===== src/rtl/varwidth_fifo_pkg.sv =====
// Shared constants, FSM encoding and byte accounting for the variable-width capture FIFO.
package varwidth_fifo_pkg;

   localparam int unsigned SAMPLE_W = 10;
   localparam int unsigned BYTE_W   = 8;
   localparam int unsigned ACC_W    = 18;
   localparam int unsigned CNT_W    = 5;
   localparam int unsigned BYTES_W  = 36;

   typedef enum logic [1:0] {
      StIdle,
      StWaitDone,
      StDrain,
      StFinish
   } state_e;

   // Bytes occupied by n packed samples; wide enough that n*10 cannot wrap.
   function automatic logic [BYTES_W-1:0] bytes_for_samples(input logic [31:0] n);
      logic [BYTES_W-1:0] bits;
      bits = {4'b0000, n} * 36'd10;
      return (bits + 36'd7) >> 3;
   endfunction

endpackage


===== src/rtl/varwidth_bit_unpacker.sv =====
// Byte-to-sample unpacker: shift accumulator, bit count, and a valid/ready output register.
module varwidth_bit_unpacker
   import varwidth_fifo_pkg::*;
(
   input  logic                clk,
   input  logic                rst,
   input  logic                clear,
   input  logic                byte_valid,
   input  logic [BYTE_W-1:0]   byte_data,
   input  logic                extract_en,
   input  logic                sample_ready,
   output logic [SAMPLE_W-1:0] sample_data,
   output logic                sample_valid,
   output logic                has_sample,
   output logic                extract
);

   logic [ACC_W-1:0]    acc_q, acc_d, acc_in, aligned;
   logic [CNT_W-1:0]    cnt_q, cnt_d, cnt_in;
   logic [SAMPLE_W-1:0] data_q, data_d;
   logic                valid_q, valid_d, slot_free;

   always_comb begin
      acc_in = acc_q;
      cnt_in = cnt_q;
      if (byte_valid) begin
         acc_in = {acc_q[ACC_W-BYTE_W-1:0], byte_data};
         cnt_in = cnt_q + CNT_W'(BYTE_W);
      end
      slot_free = !valid_q || sample_ready;
      extract   = extract_en && slot_free && (cnt_in >= CNT_W'(SAMPLE_W));
      // Oldest complete sample sits just above the (cnt_in - 10) freshest bits.
      aligned   = acc_in >> (cnt_in - CNT_W'(SAMPLE_W));
      acc_d     = acc_in;
      cnt_d     = extract ? cnt_in - CNT_W'(SAMPLE_W) : cnt_in;
      data_d    = extract ? aligned[SAMPLE_W-1:0] : data_q;
      valid_d   = extract ? 1'b1 : (valid_q && !sample_ready);
   end

   always_ff @(posedge clk) begin
      if (rst || clear) begin
         acc_q   <= '0;
         cnt_q   <= '0;
         data_q  <= '0;
         valid_q <= 1'b0;
      end else begin
         acc_q   <= acc_d;
         cnt_q   <= cnt_d;
         data_q  <= data_d;
         valid_q <= valid_d;
      end
   end

   assign sample_data  = data_q;
   assign sample_valid = valid_q;
   assign has_sample   = (cnt_q >= CNT_W'(SAMPLE_W));

endmodule


===== src/rtl/varwidth_fifo_reader.sv =====
// Drains packed 10-bit samples from the capture FIFO once capture completes and streams them
// out on valid/ready; flags underrun when the FIFO runs dry early.
module varwidth_fifo_reader #(
   parameter int unsigned SAMPLE_W = 10,
   parameter int unsigned NSAMP_W  = 32
) (
   input  logic                rd_clk,
   input  logic                rst,
   input  logic                start,
   input  logic [NSAMP_W-1:0]  number_samples,
   input  logic                fifo_done,
   input  logic                fifo_empty,
   output logic                fifo_rd_ce,
   input  logic [7:0]          fifo_rd_data,
   output logic [SAMPLE_W-1:0] sample_data,
   output logic                sample_valid,
   input  logic                sample_ready,
   output logic                busy,
   output logic                done,
   output logic                underrun
);
   import varwidth_fifo_pkg::*;

   state_e               state_q, state_d;
   logic [NSAMP_W-1:0]   samples_left_q, samples_left_d;
   logic [BYTES_W-1:0]   bytes_left_q, bytes_left_d;
   logic                 inflight_q, underrun_q, underrun_d;
   logic                 rd_ce, clear, extract_en, extract, has_sample, slot_clear;

   assign extract_en = (state_q == StDrain) && (samples_left_q != '0);
   assign slot_clear = !sample_valid || sample_ready;

   varwidth_bit_unpacker u_unpacker (
      .clk          (rd_clk),
      .rst          (rst),
      .clear        (clear),
      .byte_valid   (inflight_q),
      .byte_data    (fifo_rd_data),
      .extract_en   (extract_en),
      .sample_ready (sample_ready),
      .sample_data  (sample_data),
      .sample_valid (sample_valid),
      .has_sample   (has_sample),
      .extract      (extract)
   );

   always_comb begin
      state_d        = state_q;
      samples_left_d = samples_left_q;
      bytes_left_d   = bytes_left_q;
      underrun_d     = underrun_q;
      rd_ce          = 1'b0;
      clear          = 1'b0;
      case (state_q)
         StIdle: begin
            if (start) begin
               clear          = 1'b1;
               underrun_d     = 1'b0;
               samples_left_d = number_samples;
               bytes_left_d   = bytes_for_samples(32'(number_samples));
               state_d        = (number_samples == '0) ? StFinish : StWaitDone;
            end
         end
         StWaitDone: begin
            if (fifo_done) state_d = StDrain;
         end
         StDrain: begin
            rd_ce = !inflight_q && !has_sample && (bytes_left_q != '0) && !fifo_empty
                    && !underrun_q;
            if (rd_ce) bytes_left_d = bytes_left_q - 1'b1;
            if (extract) samples_left_d = samples_left_q - 1'b1;
            if (!underrun_q && !inflight_q && fifo_empty && (bytes_left_q != '0)) begin
               underrun_d = 1'b1;
            end
            // After underrun, leave once no complete sample remains and the output has drained.
            if (slot_clear && (samples_left_q == '0)) begin
               state_d = StFinish;
            end else if (slot_clear && underrun_q && !inflight_q && !has_sample) begin
               state_d = StFinish;
            end
         end
         StFinish: state_d = StIdle;
         default:  state_d = StIdle;
      endcase
   end

   always_ff @(posedge rd_clk) begin
      if (rst) begin
         state_q        <= StIdle;
         samples_left_q <= '0;
         bytes_left_q   <= '0;
         inflight_q     <= 1'b0;
         underrun_q     <= 1'b0;
      end else begin
         state_q        <= state_d;
         samples_left_q <= samples_left_d;
         bytes_left_q   <= bytes_left_d;
         inflight_q     <= rd_ce;
         underrun_q     <= underrun_d;
      end
   end

   assign fifo_rd_ce = rd_ce;
   assign busy       = (state_q != StIdle);
   assign done       = (state_q == StFinish);
   assign underrun   = underrun_q;

endmodule


===== config.mk =====
export PLATFORM = asap7
export DESIGN_NAME = varwidth_fifo_reader
export DESIGN_NICKNAME = d
export VERILOG_FILES = /design/src/rtl/varwidth_fifo_pkg.sv /design/src/rtl/varwidth_bit_unpacker.sv /design/src/rtl/varwidth_fifo_reader.sv
export SDC_FILE = /design/constraint.sdc
export NUM_CORES = 1
export LEC_CHECK = 0
export BUFFER_PORTS_ARGS = -buffer_cell BUFx4_ASAP7_75t_R
export CAP_MARGIN = 20
export CORE_MARGIN = 1.5
export CORE_UTILIZATION = 55
export CORNER = BC
export CTS_CLUSTER_DIAMETER = 30
export DETAILED_ROUTE_END_ITERATION = 8
export PLACE_DENSITY = 0.75
export SLEW_MARGIN = 20
export SYNTH_ARGS = -nofsm -noshare
export SYNTH_HDL_FRONTEND = slang
export SYNTH_SLANG_ARGS = --single-unit

===== constraint.sdc =====
# times in ps, capacitances in fF
create_clock -name rd_clk -period 485 [get_ports rd_clk]
set_clock_uncertainty 5 [all_clocks]
set_input_delay 24.25 -clock rd_clk [delete_from_list [all_inputs] [get_ports rd_clk]]
set_output_delay 24.25 -clock rd_clk [all_outputs]
set_load 0.5 [all_outputs]

==> impl_metrics.tcl, run 1 <==
set metrics [dict create \
    status "completed" \
    cts_tree "done" \
    dieArea_um2 429.4 \
    start_util_pct 55.74 \
    grt_pass1_vias 11960 \
    synth-main-ff-cell "DFFHQNx1" \
    grt-ovfl-total 0 \
    min_period_ps 423.4 \
    drive_gt1_share_pct 36.09 \
    track_usage_pct 10.14 \
    drv_slew 0 \
    peakVddDrop_v 0.003239 \
    routed_wl_mm 3.714 \
    diodes 0 \
    final_area_um2 179.1 \
    worstSetupEndpointType "register" \
    preCtsSetupSlack_ps 38.37 \
    clock.fmax_mhz 2362 \
    dp_cells 1608 \
    ant_nets 0 \
    synth_top_area_cell "DFFHQNx1" \
    grt_max_degree 75 \
    relSlewSlack_pct 37.11 \
    final_hold_viol_count 0 \
    cts.sinks 105 \
    syn_avg_cell_area_um2 0.1144 \
    ff_latch_area_um2 30.62 \
    ios 61 \
    post_dp_cell_area_um2 175.8 \
    grt_setup_unrepaired "false" \
    synth_top_area_share_pct 17.72 \
    setup_viol 0 \
    syn_area_um2 172.7 \
    drv_cap 0 \
    drtPass1Iterations 4 \
    multi_input_area_um2 129.2 \
    io_buffers 60 \
    cts_max_level 3 \
    cpMostUsedCell "AND4x1" \
    yosys_warnings 1 \
    n_fill_cell 1675 \
    clkTransAtPathRegs_ps 24 \
    clock_latency_ps 53 \
    fin_nets 1542 \
    core-area_um2 309.9 \
    slowest_stage "DFFHQNx1" \
    slowest_delay_ps 54 \
    crit_chain "AND3x1, AND4x1, AND2x2, AND4x1, AND3x1, AND4x1, AND2x2, AO21x1, NAND2x1, BUFx6f, OA21x2, OA22x2, NOR2x1" \
    fp.dieW_um 20.72 \
    synth_common_cells "AO21x1, AND2x2, INVx1" \
    grt_first_pass_wirelength_mm 5.871 \
    finalCritPeriodShare_pct 87.29 \
    cp_data_required_time_ps 520 \
    yosysMostFrequentCell "AO21x1" \
    ys_top_cells_by_area "DFFHQNx1, XNOR2x2, AO21x1" \
    seq_area_frac_synth_pct 17.72 \
    tightest_slew_ps 201.2 \
    cts_made_buffers 9 \
    hold_class "primary input to register" \
    drc 0 \
    path_max_fanout 43 \
    vias 13620 \
    synthesis.nets 1558 \
    start_kind "register" \
    ys_types 45 \
    fin_ws_ps 61.64 \
    setup_tns_ps 0 \
    synth_seq_cells 105 \
    root_buffer "BUFx4" \
    wire_per_inst_um 2.280 \
    cts_max_path_buffers 2 \
    critPathKind "register to register" \
    gp_congestion 0.5838 \
    num_rows 65 \
    async_flop_share_pct 0 \
    drt-initial-drc-count 354 \
    fin_cells 1629 \
    arrival_ps 459 \
    area.growth.synth_to_final_pct 3.671 \
    die_y_um 20.72 \
    powerDensity_nw_per_um2 6895 \
    post-cts-setup-buffer-count 0 \
    fin_total_pwr_w 0.001235 \
    power.leakage_nw 124.5 \
    place_hpwl_mm 2.778 \
    viasPerCell 8.361 \
    syn_inst 1510 \
]
-- per-layer routing --
| layer | vias up | track usage, % | wire, um | part of all wire [%] |
|---|---|---|---|---|
| M4 | 65 | 1.426 | 314 | 8.5 |
| M5 | 0 | 1.947 | 67 | 1.8 |
| M1 | 5324 | - | - | - |
| M3 | 722 | 21.20 | 1881 | 51 |
| M7 | - | 0 | 0 | 0 |
| M2 | 7509 | 24.27 | 1451 | 39 |
| M6 | 0 | 0 | 0 | 0 |
-- registers in the layout (all words and copies together), names as in the netlist --
name                     flops
bytes_left_q                36
inflight_q                   1
samples_left_q              32
state_q                      2
u_unpacker.acc_q            18
u_unpacker.cnt_q             4
u_unpacker.sample_data      10
u_unpacker.sample_valid      1
underrun                     1
-- stage by stage --
stage	hold slack [ps]	util [%]
global placement	38.73	56.73
global route	1.139	57.79
floorplan	31.13	-
CTS	1.052	57.79
detailed placement	38.99	56.73
finish	3.369	57.79
-- what timing repair did --
| action | CTS | global route |
|---|---|---|
| hold buffers | 5 | 0 |
| endpoints found under the hold margin | 5 | 0 |
| gates resized for setup | 0 | 0 |
-- cell families (layout without fill, tap and decap cells) --
family	after synthesis	after routing	synth area share, %
simple gates	566	566	30.16
compound gates	470	470	31.04
buf+inv	219	208	7.512
xor+xnor	122	122	11.35
flops	105	105	17.72
fa+ha+maj	28	28	2.211
-- placed cells by master, fill, tap and decap left out, types with 26 or more instances in the layout --
master	count
OAI21x1	33
XOR2x2	28
AOI21x1	52
INVx1	118
NAND2x1	114
AND4x1	44
XNOR2x2	91
AND2x2	126
MAJx2	26
NOR2x1	49
DFFHQNx1	105
OA22x2	27
AND3x1	87
BUFx4	69
OR3x1	68
OA211x2	41
OA21x2	69
AO21x1	153
-- final timing paths --
kind	from	slack, ps	depth (start not counted)	to
worst max-delay path	samples_left_q[0]	62	13	samples_left_q[28]
worst min-delay path	fifo_rd_data[3]	3	3	u_unpacker.acc_q[3]
worst max register to register	samples_left_q[0]	62	13	samples_left_q[28]
worst min register to register	bytes_left_q[35]	40	2	bytes_left_q[35]
-- critical path: cells and delay by family (launching register included) --
family | cells | cell delay (ps)
buf+inv | 1 | 23
compound gates | 3 | 70
simple gates | 9 | 229
flops | 1 | 54
-- layout make-up --
cell class                      instances  area share [%]
Inverter                              118           2.882
Multi-Input combinational cell       1186           72.15
Clock inverter                          2         0.09770
Tap cell                              130           2.117
Timing Repair Buffer                   74           4.128
Clock buffer                           14           1.531
Sequential cell                       105           17.10
-- report_power, final --
group	internal (W)	switching, W
Sequential	0.000358	0.0000277
Clock	0.000159	0.000123
Combinational	0.000287	0.000279
Total	0.000805	0.000430
Power figures use the tool's default switching activity.
==> run 2: changes to the inputs <==
--- a/config.mk
+++ b/config.mk
@@ -12,6 +12,7 @@
 export CORNER = BC
 export CTS_CLUSTER_DIAMETER = 30
 export DETAILED_ROUTE_END_ITERATION = 8
+export MAX_ROUTING_LAYER = M5
 export PLACE_DENSITY = 0.75
 export SLEW_MARGIN = 20
 export SYNTH_ARGS = -nofsm -noshare
==> impl_metrics.tcl, run 2 (synthesis gave the netlist of run 1 again) <==
set metrics [dict create \
    io_buffers 60 \
    place_hpwl_mm 2.776 \
    drtPass1Iterations 4 \
    cpMostUsedCell "AND4x1" \
    critPathKind "register to register" \
    hold_class "primary input to register" \
    setup_tns_ps 0 \
    wl_m3_mm 1.878 \
    cp_data_required_time_ps 524 \
    power.leakage_nw 124.8 \
    status "completed" \
    start_kind "register" \
    drv_slew 0 \
    ios 61 \
    slowest_stage "DFFHQNx1" \
    drc 0 \
    postCtsResizedCells 0 \
    tightest_slew_ps 206.6 \
    cts.sinks 105 \
    min_period_ps 415.4 \
    powerDensity_nw_per_um2 6976 \
    reg.largest.list "bytes_left_q x36, samples_left_q x32, u_unpacker.acc_q x18" \
    grt_max_degree 75 \
    track_usage_pct 13.23 \
    die_y_um 20.72 \
    clkTransAtPathRegs_ps 24 \
    fp.dieW_um 20.72 \
    crit_family "simple AND/OR/NAND/NOR gates" \
    n_fill_cell 1695 \
    core-area_um2 309.9 \
    largest_register_ffs 36 \
    vias 13654 \
    finalCritPeriodShare_pct 85.66 \
    crit_chain "AND3x1, AND4x1, AND4x1, AND3x1, AND4x1, AOI21x1, AND4x1, OR2x2, BUFx6f, AND4x1, XNOR2x2, AND2x2" \
    grt_first_pass_wirelength_mm 5.877 \
    drt-initial-drc-count 323 \
    topRoutingLayerUsed "M5" \
    routed_wl_mm 3.714 \
    cts_max_level 3 \
    setup_viol 0 \
    worst-path-buf-inv 1 \
    root_buffer "BUFx4" \
    path_max_fanout 26 \
    num_rows 65 \
    wl_m4_um 284 \
    start_util_pct 55.74 \
    wl_m2_mm 1.466 \
    gp_congestion 0.6473 \
    most-common-layout-cells "AO21x1, AND2x2, INVx1" \
    grt_pass1_vias 12000 \
    final_common_cell "AO21x1" \
    viasPerCell 8.382 \
    clock.fmax_mhz 2407 \
    drv_cap 0 \
    diodes 0 \
    slowest_delay_ps 51 \
    final_hold_viol_count 0 \
    cts_max_path_buffers 2 \
    peakVddDrop_v 0.002922 \
    cts_tree "done" \
    cts_made_buffers 9 \
    grt_setup_unrepaired "false" \
    clock_latency_ps 53 \
    wire_per_inst_um 2.280 \
    regMostFlops "bytes_left_q" \
    arrival_ps 454 \
    fin_nets 1542 \
    area.growth.synth_to_final_pct 3.789 \
    relSlewSlack_pct 35.44 \
    ant_nets 0 \
    worstSetupEndpointType "register" \
    drive_gt1_share_pct 36.09 \
    grt-ovfl-total 0 \
    fin_util_pct 57.85 \
    dieArea_um2 429.4 \
]
## run 2: changes by cell type in the layout (fill, tap and decap cells not counted), sizes merged
cell / previous run / this run
BUF: 88 / 89
INV: 120 / 119
## run 2: metrics by stage
step | std cells | power [W] | hold WS, ps | setup WS [ps] | cell area (um2)
2_1_floorplan | 1510 | 0.0009052 | 31.13 | 64.09 | 172.7
6_report | 1629 | 0.001251 | 3.730 | 69.56 | 179.3
4_1_cts | 1629 | 0.001247 | 1.206 | 74.73 | 179.3
5_1_grt | 1629 | 0.001282 | 0.9810 | 59.72 | 179.3
3_3_place_gp | 1608 | 0.0009552 | 38.73 | 43.26 | 175.8
3_5_place_dp | 1608 | 0.0009593 | 39.49 | 38.02 | 175.8
## run 2: power breakdown
group	switching (W)	internal (W)	leakage, nW	total, W
Sequential	0.0000278	0.000358	17.1	0.000386
Clock	0.000124	0.000174	2.91	0.000298
Combinational	0.000279	0.000288	105	0.000567
## run 2: final timing paths
| check | start | to | slack [ps] | depth (start not counted) |
|---|---|---|---|---|
| hold reg to reg | bytes_left_q[35] | bytes_left_q[35] | 40 | 2 |
| setup reg to reg | bytes_left_q[0] | bytes_left_q[34] | 70 | 12 |
| hold / removal | number_samples[0] | samples_left_q[0] | 4 | 4 |
| setup / recovery | bytes_left_q[0] | bytes_left_q[34] | 70 | 12 |
## run 2: area by class of cell
type	instances	area, um2	area share [%]
Multi-Input combinational cell	1186	129.2	72.07
Sequential cell	105	30.62	17.08
Timing Repair Buffer	74	7.392	4.123
Inverter	118	5.161	2.879
Tap cell	130	3.791	2.114
Clock buffer	15	3.018	1.683
Clock inverter	1	0.1021	0.05692
## run 2: what timing repair did
| item | in CTS | in global routing |
|---|---|---|
| endpoints found under the hold margin | 5 | 0 |
| setup buffers | 0 | 0 |
| hold buffers | 5 | 0 |
## run 2: worst register-to-register path, stage delays in order (launching register included)
cell	delay, ps
DFFHQNx1	51
AND3x1	40
AND4x1	39
AND4x1	38
AND3x1	36
AND4x1	31
AOI21x1	10
AND4x1	20
OR2x2	47
BUFx6f	34
AND4x1	22
XNOR2x2	20
AND2x2	14
## run 2: routing by layer
| metal | global-route usage (%) | vias up |
|---|---|---|
| M2 | 24.21 | 7571 |
| M6 | - | 0 |
| M4 | 1.219 | 56 |
| M7 | - | - |
| M1 | - | 5324 |
| M3 | 21.31 | 703 |
| M5 | 2.282 | 0 |
==> run 3: changes to the inputs <==
--- a/config.mk
+++ b/config.mk
@@ -5,15 +5,15 @@
 export SDC_FILE = /design/constraint.sdc
 export NUM_CORES = 1
 export LEC_CHECK = 0
-export BUFFER_PORTS_ARGS = -buffer_cell BUFx4_ASAP7_75t_R
+export BUFFER_PORTS_ARGS = -buffer_cell BUFx2_ASAP7_75t_R
 export CAP_MARGIN = 20
 export CORE_MARGIN = 1.5
-export CORE_UTILIZATION = 55
+export CORE_UTILIZATION = 63
 export CORNER = BC
 export CTS_CLUSTER_DIAMETER = 30
 export DETAILED_ROUTE_END_ITERATION = 8
 export MAX_ROUTING_LAYER = M5
-export PLACE_DENSITY = 0.75
+export PLACE_DENSITY = 0.83
 export SLEW_MARGIN = 20
 export SYNTH_ARGS = -nofsm -noshare
 export SYNTH_HDL_FRONTEND = slang
==> impl_metrics.tcl, run 3 (synthesis gave the netlist of run 1 again) <==
set metrics [dict create \
    p_switching_w 0.0004363 \
    ant_nets 0 \
    status "completed" \
    num_rows 60 \
    routed_wl_mm 3.570 \
    clkTransAtPathRegs_ps 28 \
    reg.largest.list "bytes_left_q x36, samples_left_q x32, u_unpacker.acc_q x18" \
    largest_register_ffs 36 \
    grt_busiest_layer "M2" \
    dieArea_um2 382.5 \
    dp_cells 1600 \
    cts_max_path_buffers 2 \
    cts_made_buffers 9 \
    reg2reg_to "samples_left_q[13]" \
    power.leakage_nw 122.1 \
    vias 13666 \
    io_buffers 60 \
    path_max_fanout 43 \
    fin_util_pct 66.12 \
    peakVddDrop_v 0.004113 \
    cts.sinks 105 \
    regMostFlops "bytes_left_q" \
    root_buffer "BUFx4" \
    use_m4_pct 1.698 \
    fin_nets 1549 \
    min_period_ps 434.1 \
    arrival_ps 471 \
    drc 0 \
    combPwrFrac_pct 47.8 \
    setup_tns_ps 0 \
    final_common_cell "AO21x1" \
    most-common-layout-cells "AO21x1, AND2x2, INVx1" \
    min_to "samples_left_q[0]" \
    drv_cap 0 \
    drt-initial-drc-count 328 \
    cts_tree "done" \
    wire_per_inst_um 2.196 \
    postCtsResizedCells 0 \
    worstSetupEndpointType "register" \
    whs_path_depth 4 \
    fin_cells 1626 \
    relSlewSlack_pct 44.15 \
    p_clk_share_pct 19.4 \
    diodes 0 \
    cp_data_required_time_ps 522 \
    grt_first_pass_wirelength_mm 5.726 \
    finalCritPeriodShare_pct 89.50 \
    cts_max_level 3 \
    viasPerCell 8.405 \
    grt_setup_unrepaired "false" \
    drtPass1Iterations 4 \
    rr_worst_depth 12 \
    track_usage_pct 14.29 \
    hold_class "primary input to register" \
    critPathLaunch "samples_left_q[0]" \
    use_m2_pct 27.91 \
    grt_max_degree 102 \
    die_y_um 19.56 \
    intPower_w 0.0007383 \
    core-area_um2 267.7 \
    tightest_slew_ps 178.7 \
    grt_pass1_vias 11772 \
    gp_congestion 0.6492 \
    place_hpwl_mm 2.658 \
    grt_use_m3_pct 21.81 \
    pwr-share-seq_pct 32.8 \
    drive_gt1_share_pct 36.39 \
    grt-ovfl-total 0 \
    p_sw_share_pct 37.14 \
    final_hold_viol_count 0 \
    drv_slew 0 \
    ios 61 \
    setup_viol 0 \
    n_fill_cell 1511 \
    critPathKind "register to register" \
    r2r-start "samples_left_q[0]" \
    start_util_pct 64.53 \
    fin_hold_ws_ps 0.8596 \
    area.growth.synth_to_final_pct 2.456 \
    clock.fmax_mhz 2304 \
    start_kind "register" \
    post-cts-setup-buffer-count 0 \
    clock_latency_ps 55 \
    worst-r2r-setup-slack_ps 51 \
    powerDensity_nw_per_um2 6638 \
    hp-start "number_samples[0]" \
    fp.dieW_um 19.56 \
]
[run 3: cell count changes in the layout (fill, tap and decap cells not counted)]
| cell | before | now |
|---|---|---|
| INVx5 | 1 | 0 |
| BUFx4 | 69 | 9 |
| BUFx2 | 5 | 71 |
| INVx3 | 0 | 1 |
| BUFx3 | 7 | 9 |
| INVx6 | 0 | 2 |
| BUFx4f | 1 | 0 |
| BUFx24 | 4 | 1 |
| CKINVDCx10 | 0 | 1 |
[run 3: final cells by class]
class / count / area, um2 / share of cell area [%]
clock buffer: 12 / 1.662 / 0.9391
timing repair buffer: 81 / 6.182 / 3.493
sequential: 105 / 30.62 / 17.30
clock inverter: 4 / 0.6561 / 0.3707
inverter: 118 / 5.161 / 2.916
multi-input combinational: 1186 / 129.2 / 73.00
tap: 120 / 3.499 / 1.977
[run 3: timing repair]
| action | CTS | global route |
|---|---|---|
| hold endpoints to repair | 9 | 0 |
| endpoints found under the setup margin | 0 | 0 |
| hold buffers | 10 | 0 |
[run 3: per-stage QoR]
| stage | instance area (um2) | power, W | setup slack, ps |
|---|---|---|---|
| floorplan | 172.7 | 0.0009052 | 64.09 |
| global placement | 173.9 | 0.0009469 | 41.45 |
| detailed placement | 173.9 | 0.0009523 | 34.49 |
| CTS | 177.0 | 0.001171 | 57.20 |
| global route | 177.0 | 0.001206 | 44.04 |
| finish | 177.0 | 0.001175 | 50.92 |
[run 3: worst max path at each step]
stage | endpoint | slack (ps) | depth (start not counted)
detailed placement | bytes_left_q[28] | 34 | 13
global placement | bytes_left_q[28] | 41 | 13
global route | samples_left_q[13] | 44 | 12
finish | samples_left_q[13] | 51 | 12
CTS | samples_left_q[13] | 57 | 12
floorplan | bytes_left_q[28] | 64 | 13
[run 3: worst max-delay path, cell delays in order (launching register included)]
cell and delay (ps):
DFFHQNx1 54, AND3x1 37, AND4x1 34, AND2x2 23, AND4x1 35, AND3x1 31
AND4x1 29, AND2x2 27, AO21x1 31, NAND2x1 11, BUFx6f 22, OA211x2 45
AOI211x1 11
[run 3: power groups by stage]
stage	Clock [W]	Combinational (W)	Sequential (W)
2_1_floorplan	0	0.000512	0.000394
3_3_place_gp	0	0.000549	0.000398
3_5_place_dp	0	0.000554	0.000398
4_1_cts	0.000229	0.000557	0.000385
5_1_grt	0.000238	0.000581	0.000388
6_report	0.000228	0.000561	0.000386
[run 3: routing by layer]
layer / wire length [um] / vias up
M3: 1744 / 811
M4: 336 / 63
M6: 0 / 0
M5: 60 / 0
M1: - / 5339
M7: 0 / -
M2: 1428 / 7453
